--- src/rtl/sram_bank_controller.sv ---
// Bus-to-SRAM bridge: decodes a byte address onto N_SRAM single-port banks,
// runs one access at a time with read wait states and sram_wait stalls.
// Ports:
//   CLK, RST                : clock, synchronous active-high reset
//   req_valid/ready/wen     : bus request handshake and direction
//   req_addr/wdata/byte_en  : byte address, write data, lane enables
//   rsp_valid/ready         : response handshake with backpressure
//   rsp_rdata, rsp_err      : read data (0 on write/error), decode error
//   wen, ram_wData, addr    : SRAM write enable, write data, word index
//   byte_en, sram_en        : SRAM lane enables, one-hot bank enable
//   ram_rData, sram_wait    : packed per-bank read data, SRAM stall
module sram_bank_controller #(
    parameter int N_SRAM      = 1,
    parameter int DATA_W      = 32,
    parameter int ADDR_W      = 32,
    parameter int BANK_AW     = 10,
    parameter int WAIT_STATES = 0
) (
    input  logic                       CLK,
    input  logic                       RST,
    input  logic                       req_valid,
    output logic                       req_ready,
    input  logic                       req_wen,
    input  logic [ADDR_W-1:0]          req_addr,
    input  logic [DATA_W-1:0]          req_wdata,
    input  logic [DATA_W/8-1:0]        req_byte_en,
    output logic                       rsp_valid,
    input  logic                       rsp_ready,
    output logic [DATA_W-1:0]          rsp_rdata,
    output logic                       rsp_err,
    output logic                       wen,
    output logic [DATA_W-1:0]          ram_wData,
    output logic [BANK_AW-1:0]         addr,
    output logic [DATA_W/8-1:0]        byte_en,
    output logic [N_SRAM-1:0]          sram_en,
    input  logic [N_SRAM*DATA_W-1:0]   ram_rData,
    input  logic                       sram_wait
);

    localparam int BE_W     = DATA_W / 8;
    localparam int BYTE_OFF = $clog2(BE_W);
    localparam int SEL_W    = (N_SRAM > 1) ? $clog2(N_SRAM) : 1;
    localparam int CNT_W    = (WAIT_STATES > 0) ? $clog2(WAIT_STATES + 1) : 1;
    localparam int UP_LSB   = BYTE_OFF + BANK_AW + SEL_W;

    localparam logic [SEL_W:0]   NBANK = (SEL_W + 1)'(N_SRAM);
    localparam logic [CNT_W-1:0] WS_C  = CNT_W'(WAIT_STATES);

    localparam logic [1:0] S_IDLE   = 2'd0;
    localparam logic [1:0] S_ACCESS = 2'd1;
    localparam logic [1:0] S_RESP   = 2'd2;

    logic [1:0]         r_state;
    logic [CNT_W-1:0]   r_cnt;
    logic               r_wen;
    logic [BANK_AW-1:0] r_word;
    logic [SEL_W-1:0]   r_bank;
    logic [DATA_W-1:0]  r_wdata;
    logic [BE_W-1:0]    r_be;
    logic               r_err;
    logic [DATA_W-1:0]  r_rdata;

    logic [BANK_AW-1:0] w_word;
    logic [SEL_W-1:0]   w_bank;
    logic               w_upper_nz;
    logic               w_err;
    logic               w_access;
    logic [N_SRAM-1:0]  w_en;
    logic [DATA_W-1:0]  w_rsel;
    logic               w_unused_addr;

    assign w_word = req_addr[BYTE_OFF +: BANK_AW];
    assign w_bank = req_addr[BYTE_OFF + BANK_AW +: SEL_W];

    // Byte-offset bits never reach the SRAM; fold them so nothing dangles.
    assign w_unused_addr = ^req_addr;

    generate
        if (UP_LSB < ADDR_W) begin : g_upper
            assign w_upper_nz = |req_addr[ADDR_W-1:UP_LSB];
        end else begin : g_no_upper
            assign w_upper_nz = 1'b0;
        end
    endgenerate

    assign w_err = ({1'b0, w_bank} >= NBANK) | w_upper_nz;

    always_comb begin
        w_en   = '0;
        w_rsel = '0;
        for (int i = 0; i < N_SRAM; i++) begin
            if (r_bank == SEL_W'(i)) begin
                w_en[i] = 1'b1;
                w_rsel  = ram_rData[i*DATA_W +: DATA_W];
            end
        end
    end

    always_ff @(posedge CLK) begin
        if (RST) begin
            r_state <= S_IDLE;
            r_cnt   <= '0;
            r_wen   <= 1'b0;
            r_word  <= '0;
            r_bank  <= '0;
            r_wdata <= '0;
            r_be    <= '0;
            r_err   <= 1'b0;
            r_rdata <= '0;
        end else begin
            unique case (r_state)
                S_IDLE: begin
                    if (req_valid) begin
                        r_wen   <= req_wen;
                        r_word  <= w_word;
                        r_bank  <= w_bank;
                        r_wdata <= req_wdata;
                        r_be    <= req_byte_en;
                        r_err   <= w_err;
                        r_cnt   <= '0;
                        r_rdata <= '0;
                        r_state <= w_err ? S_RESP : S_ACCESS;
                    end
                end
                S_ACCESS: begin
                    // A stalled cycle freezes both the counter and the state.
                    if (!sram_wait) begin
                        if (r_wen) begin
                            r_state <= S_RESP;
                        end else if (r_cnt == WS_C) begin
                            r_rdata <= w_rsel;
                            r_state <= S_RESP;
                        end else begin
                            r_cnt <= r_cnt + 1'b1;
                        end
                    end
                end
                S_RESP: begin
                    if (rsp_ready) begin
                        r_state <= S_IDLE;
                    end
                end
                default: r_state <= S_IDLE;
            endcase
        end
    end

    assign w_access  = (r_state == S_ACCESS);
    assign req_ready = (r_state == S_IDLE);
    assign rsp_valid = (r_state == S_RESP);
    assign rsp_rdata = rsp_valid ? r_rdata : '0;
    assign rsp_err   = rsp_valid & r_err;

    assign sram_en   = w_access ? w_en : '0;
    assign wen       = w_access & r_wen;
    assign addr      = w_access ? r_word : '0;
    assign ram_wData = w_access ? r_wdata : '0;
    assign byte_en   = w_access ? r_be : '0;

endmodule

--- config.mk ---
export PLATFORM = ihp-sg13g2
export DESIGN_NAME = sram_bank_controller
export DESIGN_NICKNAME = d
export VERILOG_FILES = /design/src/rtl/sram_bank_controller.sv
export SDC_FILE = /design/constraint.sdc
export NUM_CORES = 1
export LEC_CHECK = 0
export BUFFER_PORTS_ARGS = -buffer_cell sg13g2_buf_4
export CAP_MARGIN = 10
export CORE_MARGIN = 18
export CORE_UTILIZATION = 50
export DETAILED_ROUTE_END_ITERATION = 7
export PLACE_DENSITY_LB_ADDON = 0.05
export REMOVE_ABC_BUFFERS = 1
export SLEW_MARGIN = 20
export SYNTH_ARGS = -nofsm -noshare
export SYNTH_HDL_FRONTEND = slang
export SYNTH_SLANG_ARGS = --single-unit
--- constraint.sdc ---
create_clock -name CLK -period 1.76 [get_ports CLK]
set_input_delay 0.264 -clock CLK [delete_from_list [all_inputs] [get_ports CLK]]
set_output_delay 0.264 -clock CLK [all_outputs]
set_load 0.01 [all_outputs]
* After elaboration in Yosys (flattened, before gate mapping)
Index checks and enable logic that the tools add are counted.
** Storage, ports and cells
- Register bits :: 84
- Output and inout port bits :: 83
- Logic and storage cells :: 53
** Cells by class
- Add/subtract/negate cells :: 1
- Order comparisons :: 1
- Equal/unequal tests :: 8
- Mux-type cells :: 24
- Bitwise logic cells :: 3
- Reductions and logical operators :: 7
** Operators with widths (count)
- 32-bit two-way mux :: 7
- 32-bit case mux with 2 select lines :: 1
- 19-bit OR reduction :: 1
- 2-bit two-way mux :: 6
- 10-bit two-way mux :: 1
- 2-bit != test, second input constant :: 4
- 4-bit AND reduction :: 2
- 1-bit two-way mux :: 6
- 2-bit case mux with 3 select lines :: 1
- 5-bit AND reduction :: 1
- 4-bit two-way mux :: 1
- 3-bit != test, second input constant :: 1
- 1-bit AND :: 2
- 2-bit by 1-bit == test with 1-bit output, second input constant :: 1
- 2-bit == test, second input constant :: 1
- 2-bit logical NOT :: 1
- 2-bit by 1-bit != test with 1-bit output, second input constant :: 1
- 1-bit case mux with 2 select lines :: 1
- 2-bit AND reduction :: 1
- 2-bit nonzero test :: 1
- 1-bit adder, second input constant :: 1
- 1-bit greater-or-equal comparator, second input constant :: 1
- 1-bit bitwise OR :: 1

* Logic depth before layout (Yosys ltp)
Gate-level depths: netlist of run 1.
- Depth in word-level cells :: 5
- Gate-level depth with buffers :: 7
- Depth with buffers taken out :: 4

* Worst setup path before layout of run 1
Ideal clock, no wire load.
- Path type :: register -> output
- Start point :: register r_state[0]
- End point :: output port byte_en[0]
- Data arrival time :: 0.777 ns
- Required time :: 1.496 ns
- Setup slack :: 0.719 ns
- Stages on the path, launching flop included :: 5
- Cells stage by stage :: dfrbpq_1 -> nor2b_2 -> buf_1 -> buf_1 -> and2_1
** Between the ends
- Word-level cells in the longest chain between the ends :: 2
** Ends and longest elaborated chain
- start, declared :: RTL line 53 : logic [1:0] r_state;
- start signal, assigned :: RTL line 122 : r_state <= w_err ? S_RESP : S_ACCESS;
- 2-bit by 1-bit == test with 1-bit output :: RTL line 148 : assign w_access = (r_state == S_ACCESS);
- 4-bit two-way mux :: RTL line 158 : assign byte_en = w_access ? r_be : '0;
- end, declared :: RTL line 34 : output logic [DATA_W/8-1:0] byte_en,
No other way between the ends.

* Worst setup path in the final report of run 1
- Start point :: register r_state[0]
- End point :: output port ram_wData[22]
** Between the ends
- Word-level cells in the longest chain between the ends :: 2
** Ends and longest elaborated chain
- 2-bit by 1-bit == test with 1-bit output :: RTL line 148
- 32-bit two-way mux :: RTL line 157 : assign ram_wData = w_access ? r_wdata : '0;
- end, declared :: RTL line 32 : output logic [DATA_W-1:0] ram_wData,
No other way between the ends.

==> reports/results.txt, run 1 <==
dpl ws - 0.308 ns
Root Buffer - buf_4
Final Max Tran Viols - 0
CTS H-Tree Depth - 4
DIE AREA - 0.0251 sq mm
Unique masters post-synth - 20
crit start category - flip-flop
remaining routing DRC violations - 0
total CTS buffers - 17
most frequent cell after synthesis - nand2_1
CTS Buffer Depth - 2
Leakage - 305 nW
Data required, critical path - 1.50 ns
synth-to-layout area growth - 51.5%
GRT Util Overall - 0.0969
P per Cell Area - 369 mW/mm^2
area leader, netlist - dfrbpq_1
worst skew pair latency - 0.33 ns
clk_skew - 0.00344 ns
period utilization - 0.914
R2R depth - 7
Worst Slack Setup Final - 0.151 ns
post-synthesis register bit count - 83
unrepaired setup endpoints after global routing - false
Hold-fix buffers, CTS - 0
max-fanout violation count - 1
core footprint - 0.0147 sq mm
die span in x - 158 microns
Util after Layout - 0.768
top post-synthesis cells by area - dfrbpq_1, a21oi_1, and2_1
Multi-input gate area - 0.00299 sq mm
crit path DAT - 1.35 ns
syn_area_per_cell - 15.9 sq um
total grt overflow - 0
Final HPWL DP - 14900 microns
synth cell count leaders - nand2_1, a21oi_1, dfrbpq_1, and2_1
Min-Delay Path Class - in -> reg
post-synthesis sequential area ratio - 0.543
fin area - 0.0113 sq mm
share of cells above drive strength 1 - 0.270
Worst slew margin - 0.834
wire per inst - 22.5 microns
status - finished, violations left
Total Wirelength - 17900 microns
WHS Path Cells - 3
minimum clock period - 1.61 ns
Rows - 32
Fmax achieved - 621 MHz
vias per cell - 4.88
TritonRoute pass-1 iters - 4
Area after DPL - 0.0108 sq mm
Final Wtd Congestion - 0.548
CTS clk-pin slew, worst paths - 0.04 ns
Synth Warn # - 1
CP Capture Type - primary output
die height - 158 microns
nets - 890
Initial Util - 0.507
Cell Area, Synth - 0.00748 sq mm
top_reg_cell synth - dfrbpq_1
register area - 0.00407 sq mm
Port Buffers - 186
largest net degree at the start of global routing - 17
initial antenna violation count - 0
max_cap viols - 0
CP max FO - 8
clock sink count - 83
CTS tree - built
setup tns final - 0 ns
DRT iter0 DRCs - 172
via count - 3878
pin slew with the least headroom to its limit - 0.416 ns
Yosys top cell area share - 0.543
Finish-stage setup viols - 0
failing checks - fanout limit
antenna cells - 0
io pins - 189
worst vdd ir - 10.3 mV
post-route ant nets - 0
Setup CP Type - reg -> out
Fill cells - 638
vias in the first global route - 4196
Tap Count - 0
Final Hold Viols - 0
Post-Synthesis Cells - 472
global-route wire length before repair - 27300 microns
==> registers in the layout, indices dropped and copies added (netlist names) <==
signal,flops
r_bank,1
r_be,4
r_err,1
r_rdata,32
r_state,2
r_wdata,32
r_wen,1
r_word,10
==> layout make-up <==
class,instances,share of cell area
clock inverter,13,0.00624
multi-input combinational,346,0.264
tie,83,0.0532
timing repair buffer,251,0.283
inverter,2,0.000961
clock buffer,17,0.0346
sequential,83,0.359
==> where the power goes <==
group / total, mW / switching (mW) / internal (mW)
combinational: 0.326 / 0.147 / 0.179
clock: 1.21 / 0.500 / 0.707
sequential: 2.65 / 0.0204 / 2.63
==> metal layers <==
metal	share of wire	routed length [microns]	global-route usage	vias to the layer above
Metal2	0.59	10400	0.260	1685
Metal4	0.0096	172	0	0
Metal1	-	-	-	2159
Metal3	0.40	7230	0.141	34
Metal5	0	0	0	-
==> final timing paths <==
| kind | start | slack, ns | to |
|---|---|---|---|
| setup / recovery | r_state[0]$_SDFFE_PP0P_ | 0.15 | ram_wData[22] |
| hold / removal | req_wdata[17] | 0.1 | r_wdata[17]$_SDFFE_PP0P_ |
| setup reg to reg | r_state[0]$_SDFFE_PP0P_ | 0.25 | r_rdata[6]$_SDFFE_PP0P_ |
| hold reg to reg | r_wdata[21]$_SDFFE_PP0P_ | 0.29 | r_wdata[21]$_SDFFE_PP0P_ |
==> placed cells by master, fill, tap and decap left out, drive strengths merged <==
cell type  instances
o21ai              1
nand2             99
a221oi             1
or3                1
nand2b            34
nand3             34
a21oi             84
tiehi             83
nor4               5
and2              82
dfrbpq            83
nor2b              3
buf              268
inv               15
nor2               1
nand3b             1
==> worst max-delay path, cell delays in order (launching register included) <==
cell      delay (ns)
dfrbpq_1        0.23
nor2b_2         0.17
buf_1           0.14
buf_2           0.14
buf_2           0.13
and2_1          0.11
buf_4           0.10
==> through the flow <==
stage               cells  total power, mW  hold slack [ns]
floorplan             514             2.80            0.270
global placement      764             2.99            0.282
detailed placement    764             3.00            0.288
CTS                   795             4.21           0.0830
global route          795             4.33           0.0752
finish                795             4.18           0.0951
==> what timing repair did <==
action / 4_1_cts / 5_1_grt
setup endpoints to repair: 16 / 17
pin swaps: 0 / 0
hold endpoints to repair: 0 / 0
gates resized for setup: 0 / 6
setup buffers: 1 / 0
==> kinds of logic after synthesis <==
| logic type | after synthesis | share of synthesized area |
|---|---|---|
| simple gates | 260 | 0.294 |
| compound gates | 86 | 0.105 |
| flops | 83 | 0.543 |
| buf+inv | 42 | 0.0570 |
| other cells | 1 | 0.000970 |
(Power assumes the default switching activity.)
==> run 2, diff against run 1 <==
--- a/config.mk
+++ b/config.mk
@@ -7,8 +7,11 @@
 export LEC_CHECK = 0
 export BUFFER_PORTS_ARGS = -buffer_cell sg13g2_buf_4
 export CAP_MARGIN = 10
+export CELL_PAD_IN_SITES_DETAIL_PLACEMENT = 0
+export CELL_PAD_IN_SITES_GLOBAL_PLACEMENT = 1
 export CORE_MARGIN = 18
-export CORE_UTILIZATION = 50
+export CORE_UTILIZATION = 41
+export CTS_BUF_LIST = sg13g2_buf_8
 export DETAILED_ROUTE_END_ITERATION = 7
 export PLACE_DENSITY_LB_ADDON = 0.05
 export REMOVE_ABC_BUFFERS = 1
==> reports/results.txt, run 2 (synthesis gave the netlist of run 1 again) <==
die height - 171 microns (was 158 microns)
pin slew with the least headroom to its limit - 0.363 ns (was 0.416 ns)
Setup CP Type - reg -> out (unchanged)
minimum clock period - 1.64 ns (was 1.61 ns)
Min-Delay Path Class - in -> reg (unchanged)
Final Max Tran Viols - 0 (unchanged)
period utilization - 0.929 (was 0.914)
Final Wtd Congestion - 0.529 (was 0.548)
status - finished, violations left (unchanged)
crit-path max cell delay - 0.23 ns (about the same)
Initial Util - 0.421 (was 0.507)
P per Cell Area - 372 mW/mm^2 (was 369 mW/mm^2)
post-route ant nets - 0 (unchanged)
CP Capture Type - primary output (unchanged)
Worst Slack Setup Final - 0.125 ns (was 0.151 ns)
internal power - 3.53 mW (was 3.51 mW)
Final Hold Viols - 0 (unchanged)
most frequent CP cell - buf_1 (was buf_2)
Crit-path slowest cell - dfrbpq_1 (unchanged)
post-CTS setup buffer count - 0 (was 1)
dpl ws - 0.293 ns (was 0.308 ns)
core footprint - 0.0178 sq mm (was 0.0147 sq mm)
sequential share of power - 0.630 (was 0.633)
CTS tree - built (unchanged)
max_cap viols - 0 (unchanged)
post-route insts no fill - 796 (was 795)
dpl cells - 763 (was 764)
vias per cell - 4.88 (about the same)
synth-to-layout area growth - 51.3% (was 51.5%)
CTS H-Tree Depth - 4 (unchanged)
nets - 891 (was 890)
Hold-fix buffers, CTS - 0 (unchanged)
GRT Util Overall - 0.0841 (was 0.0969)
initial antenna violation count - 0 (unchanged)
remaining routing DRC violations - 0 (unchanged)
clock power share - 0.294 (was 0.289)
CP max FO - 8 (unchanged)
DRT iter0 DRCs - 134 (was 172)
Crit. Startpoint - r_state[0]$_SDFFE_PP0P_ (unchanged)
Switching Fraction - 0.161 (was 0.160)
Comb power frac - 0.076 (was 0.078)
Fmax achieved - 611 MHz (was 621 MHz)
worst vdd ir - 8.97 mV (was 10.3 mV)
Port Buffers - 186 (unchanged)
wire per inst - 22.4 microns (was 22.5 microns)
Final HPWL DP - 14900 microns (about the same)
clk_skew - 0.00519 ns (was 0.00344 ns)
Data required, critical path - 1.50 ns (about the same)
Fill cells - 933 (was 638)
max-fanout violation count - 1 (unchanged)
CTS Buffer Depth - 2 (unchanged)
reg-to-reg critical path startpoint - r_state[0]$_SDFFE_PP0P_ (unchanged)
Leakage - 481 nW (was 305 nW)
biggest regs - r_rdata: 32 flops, r_wdata: 32 flops, r_word: 10 flops (unchanged)
most frequent cells in the layout - buf_4, nand2_1, a21oi_1 (unchanged)
failing checks - fanout limit (unchanged)
antenna cells - 0 (unchanged)
worst hold start - RST (was req_wdata[17])
die span in x - 171 microns (was 158 microns)
share of cells above drive strength 1 - 0.263 (was 0.270)
Finish-stage setup viols - 0 (unchanged)
largest net degree at the start of global routing - 17 (unchanged)
critical path, cell by cell - nor2b_2 -> buf_1 -> buf_1 -> buf_1 -> and2_1 -> buf_4 (was nor2b_2 -> buf_1 -> buf_2 -> buf_2 -> and2_1 -> buf_4)
Rows - 35 (was 32)
CTS clk-pin slew, worst paths - 0.03 ns (was 0.04 ns)
setup tns final - 0 ns (unchanged)
DRT Metal2 WL - 9990 microns (was 10400 microns)
io pins - 189 (unchanged)
total CTS buffers - 17 (unchanged)
commonest non-fill, non-tap cell in the layout - buf_4 (unchanged)
clock sink count - 83 (unchanged)
Worst slew margin - 0.855 (was 0.834)
crit start category - flip-flop (unchanged)
Resized Gates After CTS - 0 (unchanged)
DIE AREA - 0.0293 sq mm (was 0.0251 sq mm)
Total Wirelength - 17800 microns (was 17900 microns)
DR WL Metal3 - 7780 microns (was 7230 microns)
Tap Count - 0 (unchanged)
WL Metal4 - 73 microns (was 172 microns)
total grt overflow - 0 (unchanged)
crit path DAT - 1.37 ns (was 1.35 ns)
Root Buffer - buf_8 (was buf_4)
TritonRoute pass-1 iters - 4 (unchanged)
global-route wire length before repair - 27600 microns (was 27300 microns)
vias in the first global route - 4223 (was 4196)
Net Sw Power - 0.679 mW (was 0.668 mW)
worst skew pair latency - 0.23 ns (was 0.33 ns)
via count - 3888 (was 3878)
## run 2: cell types whose count changed in the layout (fill, tap and decap cells not counted), sizes merged
cell / delta
buf: +1
## run 2: per-layer routing
metal / vias up / GRT usage / share of wire
Metal1: 2157 / - / -
Metal3: 26 / 0.132 / 0.44
Metal4: 0 / 0 / 0.0041
Metal5: - / 0 / 0
Metal2: 1705 / 0.214 / 0.56
## run 2: final timing paths
kind / depth (start not counted) / slack (ns) / end
hold / removal: 2 / 0.19 / r_word[2]$_SDFFE_PP0P_
setup / recovery: 6 / 0.12 / ram_wData[4]
setup reg to reg: 7 / 0.34 / r_rdata[13]$_SDFFE_PP0P_
hold reg to reg: 2 / 0.29 / r_wdata[22]$_SDFFE_PP0P_
## run 2: metrics by stage
| step | power (mW) | instance area [sq um] | util | hold slack [ns] |
|---|---|---|---|---|
| final | 4.21 | 11300 | 0.637 | 0.191 |
| after global routing | 4.36 | 11300 | 0.637 | 0.183 |
| after CTS | 4.25 | 11300 | 0.636 | 0.180 |
| after detailed placement | 3.00 | 10800 | 0.609 | 0.288 |
| after global placement | 2.99 | 10800 | 0.609 | 0.283 |
| after floorplan | 2.80 | 7660 | - | 0.270 |
## run 2: critical path, delay by kind of cell (launching register included)
| family | cells | cell delay (ns) |
|---|---|---|
| buf+inv | 4 | 0.62 |
| flops | 1 | 0.23 |
| simple gates | 2 | 0.29 |
## run 2: area by class of cell
class | instances | area, sq um | area share
clock inverters | 13 | 70.8 | 0.00625
flip-flops and latches | 83 | 4070 | 0.359
inverters | 2 | 10.9 | 0.000962
multi-input cells | 346 | 2980 | 0.263
repair buffers | 252 | 3190 | 0.282
tie cells | 83 | 602 | 0.0532
clock buffers | 17 | 401 | 0.0354
## run 2: power by group through the flow
stage	Sequential (mW)	Combinational, mW	Clock, mW
6_report	2.65	0.322	1.24
5_1_grt	2.65	0.359	1.35
4_1_cts	2.65	0.322	1.27
3_5_place_dp	2.68	0.321	0
3_3_place_gp	2.67	0.315	0
2_1_floorplan	2.67	0.133	0
==> run 3, diff against run 2 <==
--- a/config.mk
+++ b/config.mk
@@ -10,10 +10,10 @@
 export CELL_PAD_IN_SITES_DETAIL_PLACEMENT = 0
 export CELL_PAD_IN_SITES_GLOBAL_PLACEMENT = 1
 export CORE_MARGIN = 18
-export CORE_UTILIZATION = 41
+export CORE_UTILIZATION = 38
 export CTS_BUF_LIST = sg13g2_buf_8
 export DETAILED_ROUTE_END_ITERATION = 7
-export PLACE_DENSITY_LB_ADDON = 0.05
+export PLACE_DENSITY = 0.94
 export REMOVE_ABC_BUFFERS = 1
 export SLEW_MARGIN = 20
 export SYNTH_ARGS = -nofsm -noshare
==> constraint.sdc (replaced) <==
create_clock -name CLK -period 1.7 [get_ports CLK]
set_input_delay 0.255 -clock CLK [delete_from_list [all_inputs] [get_ports CLK]]
set_output_delay 0.255 -clock CLK [all_outputs]
set_load 0.01 [all_outputs]
==> reports/results.txt, run 3 (synthesis gave the netlist of run 1 again) <==
crit path DAT - 1.27 ns (was 1.37 ns)
fin area - 0.0113 sq mm (about the same)
unrepaired setup endpoints after global routing - false
max_cap viols - 0 (unchanged)
vias in the first global route - 4149 (was 4223)
Multi-input gate area - 0.00299 sq mm (was 0.00298 sq mm)
remaining routing DRC violations - 0 (unchanged)
Worst R2R End - r_rdata[7]$_SDFFE_PP0P_ (was r_rdata[13]$_SDFFE_PP0P_)
Final Hold Viols - 0 (unchanged)
Total Wirelength - 18500 microns (was 17800 microns)
initial antenna violation count - 0 (unchanged)
total grt overflow - 0 (unchanged)
worst hold start - RST (unchanged)
crit start category - flip-flop (unchanged)
Port Buffers - 186 (unchanged)
clk_skew - 0.00268 ns (was 0.00519 ns)
die height - 176 microns (was 171 microns)
worst skew pair latency - 0.23 ns (about the same)
delay-heaviest family, CP - buffers and inverters (unchanged)
Fill cells - 1008 (was 933)
Root Buffer - buf_8 (unchanged)
Min-Delay Path Class - in -> reg (unchanged)
clock sink count - 83 (unchanged)
Final Wtd Congestion - 0.591 (was 0.529)
Final HPWL DP - 15700 microns (was 14900 microns)
Hold Path Sink - r_wdata[3]$_SDFFE_PP0P_ (was r_word[2]$_SDFFE_PP0P_)
via count - 3876 (was 3888)
Data required, critical path - 1.44 ns (was 1.50 ns)
reg-to-reg critical path startpoint - r_state[0]$_SDFFE_PP0P_ (unchanged)
status - finished, violations left (unchanged)
Hold Slack - 0.191 ns (about the same)
clock power share - 0.295 (was 0.294)
failing checks - fanout limit (unchanged)
worst vdd ir - 5.71 mV (was 8.97 mV)
nets - 886 (was 891)
pin slew with the least headroom to its limit - 0.203 ns (was 0.363 ns)
CTS H-Tree Depth - 4 (unchanged)
P per Cell Area - 386 mW/mm^2 (was 372 mW/mm^2)
synth-to-layout area growth - 50.8% (was 51.3%)
CTS clk-pin slew, worst paths - 0.03 ns (about the same)
Finish-stage setup viols - 0 (unchanged)
global-route wire length before repair - 28300 microns (was 27600 microns)
max-fanout violation count - 1 (unchanged)
Worst Slack Setup Final - 0.178 ns (was 0.125 ns)
CTS Buffer Depth - 2 (unchanged)
commonest non-fill, non-tap cell in the layout - buf_4 (unchanged)
Fmax achieved - 657 MHz
crit-path max cell delay - 0.24 ns (was 0.23 ns)
CP max FO - 8 (unchanged)
Tap Count - 0 (unchanged)
Setup CP Type - reg -> out (unchanged)
share of cells above drive strength 1 - 0.264 (was 0.263)
post-route insts no fill - 791 (was 796)
minimum clock period - 1.52 ns
Rows - 36 (was 35)
die span in x - 176 microns (was 171 microns)
Final Max Tran Viols - 0 (unchanged)
Area after DPL - 0.0108 sq mm (about the same)
biggest regs - r_rdata: 32 flops, r_wdata: 32 flops, r_word: 10 flops (unchanged)
register area - 0.00407 sq mm (unchanged)
DIE AREA - 0.0311 sq mm (was 0.0293 sq mm)
GRT Util Overall - 0.0816 (was 0.0841)
io pins - 189 (unchanged)
Initial Util - 0.394 (was 0.421)
largest net degree at the start of global routing - 17 (unchanged)
total CTS buffers - 17 (unchanged)
Crit-path slowest cell - dfrbpq_1 (unchanged)
DRT iter0 DRCs - 117 (was 134)
CTS tree - built (unchanged)
Critical path buffers and inverters - 3 (was 4)
dpl ws - 0.320 ns (was 0.293 ns)
WHS Path Cells - 2 (unchanged)
antenna cells - 0 (unchanged)
period utilization - 0.895
CP Capture Type - primary output (unchanged)
Reg2Reg Setup Slack - 0.33 ns (was 0.34 ns)
internal power - 3.65 mW (was 3.53 mW)
Net Sw Power - 0.706 mW (was 0.679 mW)
vias per cell - 4.90 (was 4.88)
critical path, cell by cell - nor2b_2 -> buf_1 -> buf_1 -> and2_1 -> buf_4 (was nor2b_2 -> buf_1 -> buf_1 -> buf_1 -> and2_1 -> buf_4)
most frequent cells in the layout - buf_4, nand2_1, a21oi_1 (unchanged)
Leakage - 566 nW (was 481 nW)
Util after Layout - 0.594 (was 0.637)
sequential share of power - 0.629 (was 0.630)
Comb power frac - 0.076 (about the same)
Switching Fraction - 0.162 (was 0.161)
core footprint - 0.0190 sq mm (was 0.0178 sq mm)
Worst slew margin - 0.919 (was 0.855)
wire per inst - 23.4 microns (was 22.4 microns)
post-route ant nets - 0 (unchanged)
TritonRoute pass-1 iters - 4 (unchanged)
dpl cells - 758 (was 763)
most frequent CP cell - buf_1 (unchanged)
R2R depth - 6 (was 7)
## run 3: area by class of cell
cell class                 count  share of cell area
multi-input combinational    346               0.265
clock buffer                  17              0.0355
timing repair buffer         247               0.279
tie                           83              0.0534
clock inverter                13             0.00627
sequential                    83               0.360
inverter                       2            0.000964
## run 3: layer usage
metal,global-route usage,routed length (microns)
Metal4,0,105
Metal2,0.190,9090
Metal5,0,0
Metal3,0.142,9330
## run 3: what timing repair did
action,in CTS,in global routing
setup endpoints to repair,0,11
gates resized for setup,0,2
setup buffers,0,3
hold buffers,0,0
## run 3: worst max-delay path by stage
| stage | cells past startpoint | from | to |
|---|---|---|---|
| 5_1_grt | 5 | r_state[0]$_SDFFE_PP0P_ | ram_wData[3] |
| 3_5_place_dp | 6 | r_state[0]$_SDFFE_PP0P_ | r_rdata[3]$_SDFFE_PP0P_ |
| 2_1_floorplan | 4 | r_state[0]$_SDFFE_PP0P_ | r_rdata[0]$_SDFFE_PP0P_ |
| 4_1_cts | 5 | r_state[0]$_SDFFE_PP0P_ | addr[6] |
| 3_3_place_gp | 4 | r_state[1]$_SDFFE_PP0P_ | rsp_rdata[31] |
| 6_report | 5 | r_state[0]$_SDFFE_PP0P_ | ram_wData[3] |
## run 3: metrics by stage
stage	TNS (ns)	total power, mW
floorplan	-29.43	2.90
global placement	0	3.09
detailed placement	0	3.10
CTS	0	4.39
global route	0	4.51
finish	0	4.36
## run 3: worst reg2reg max path: cells and delay by family, from the launching register on
family / cells / stage delay (ns)
AO/OA/AOI/OAI: 1 / 0.10
buffers and inverters: 2 / 0.36
flip-flops: 1 / 0.24
AND/OR/NAND/NOR: 3 / 0.55
## run 3: power groups by stage
stage	Combinational [mW]	Sequential [mW]	Clock (mW)
2_1_floorplan	0.138	2.76	0
3_3_place_gp	0.321	2.77	0
3_5_place_dp	0.327	2.77	0
4_1_cts	0.328	2.74	1.32
5_1_grt	0.367	2.75	1.40
6_report	0.330	2.74	1.29
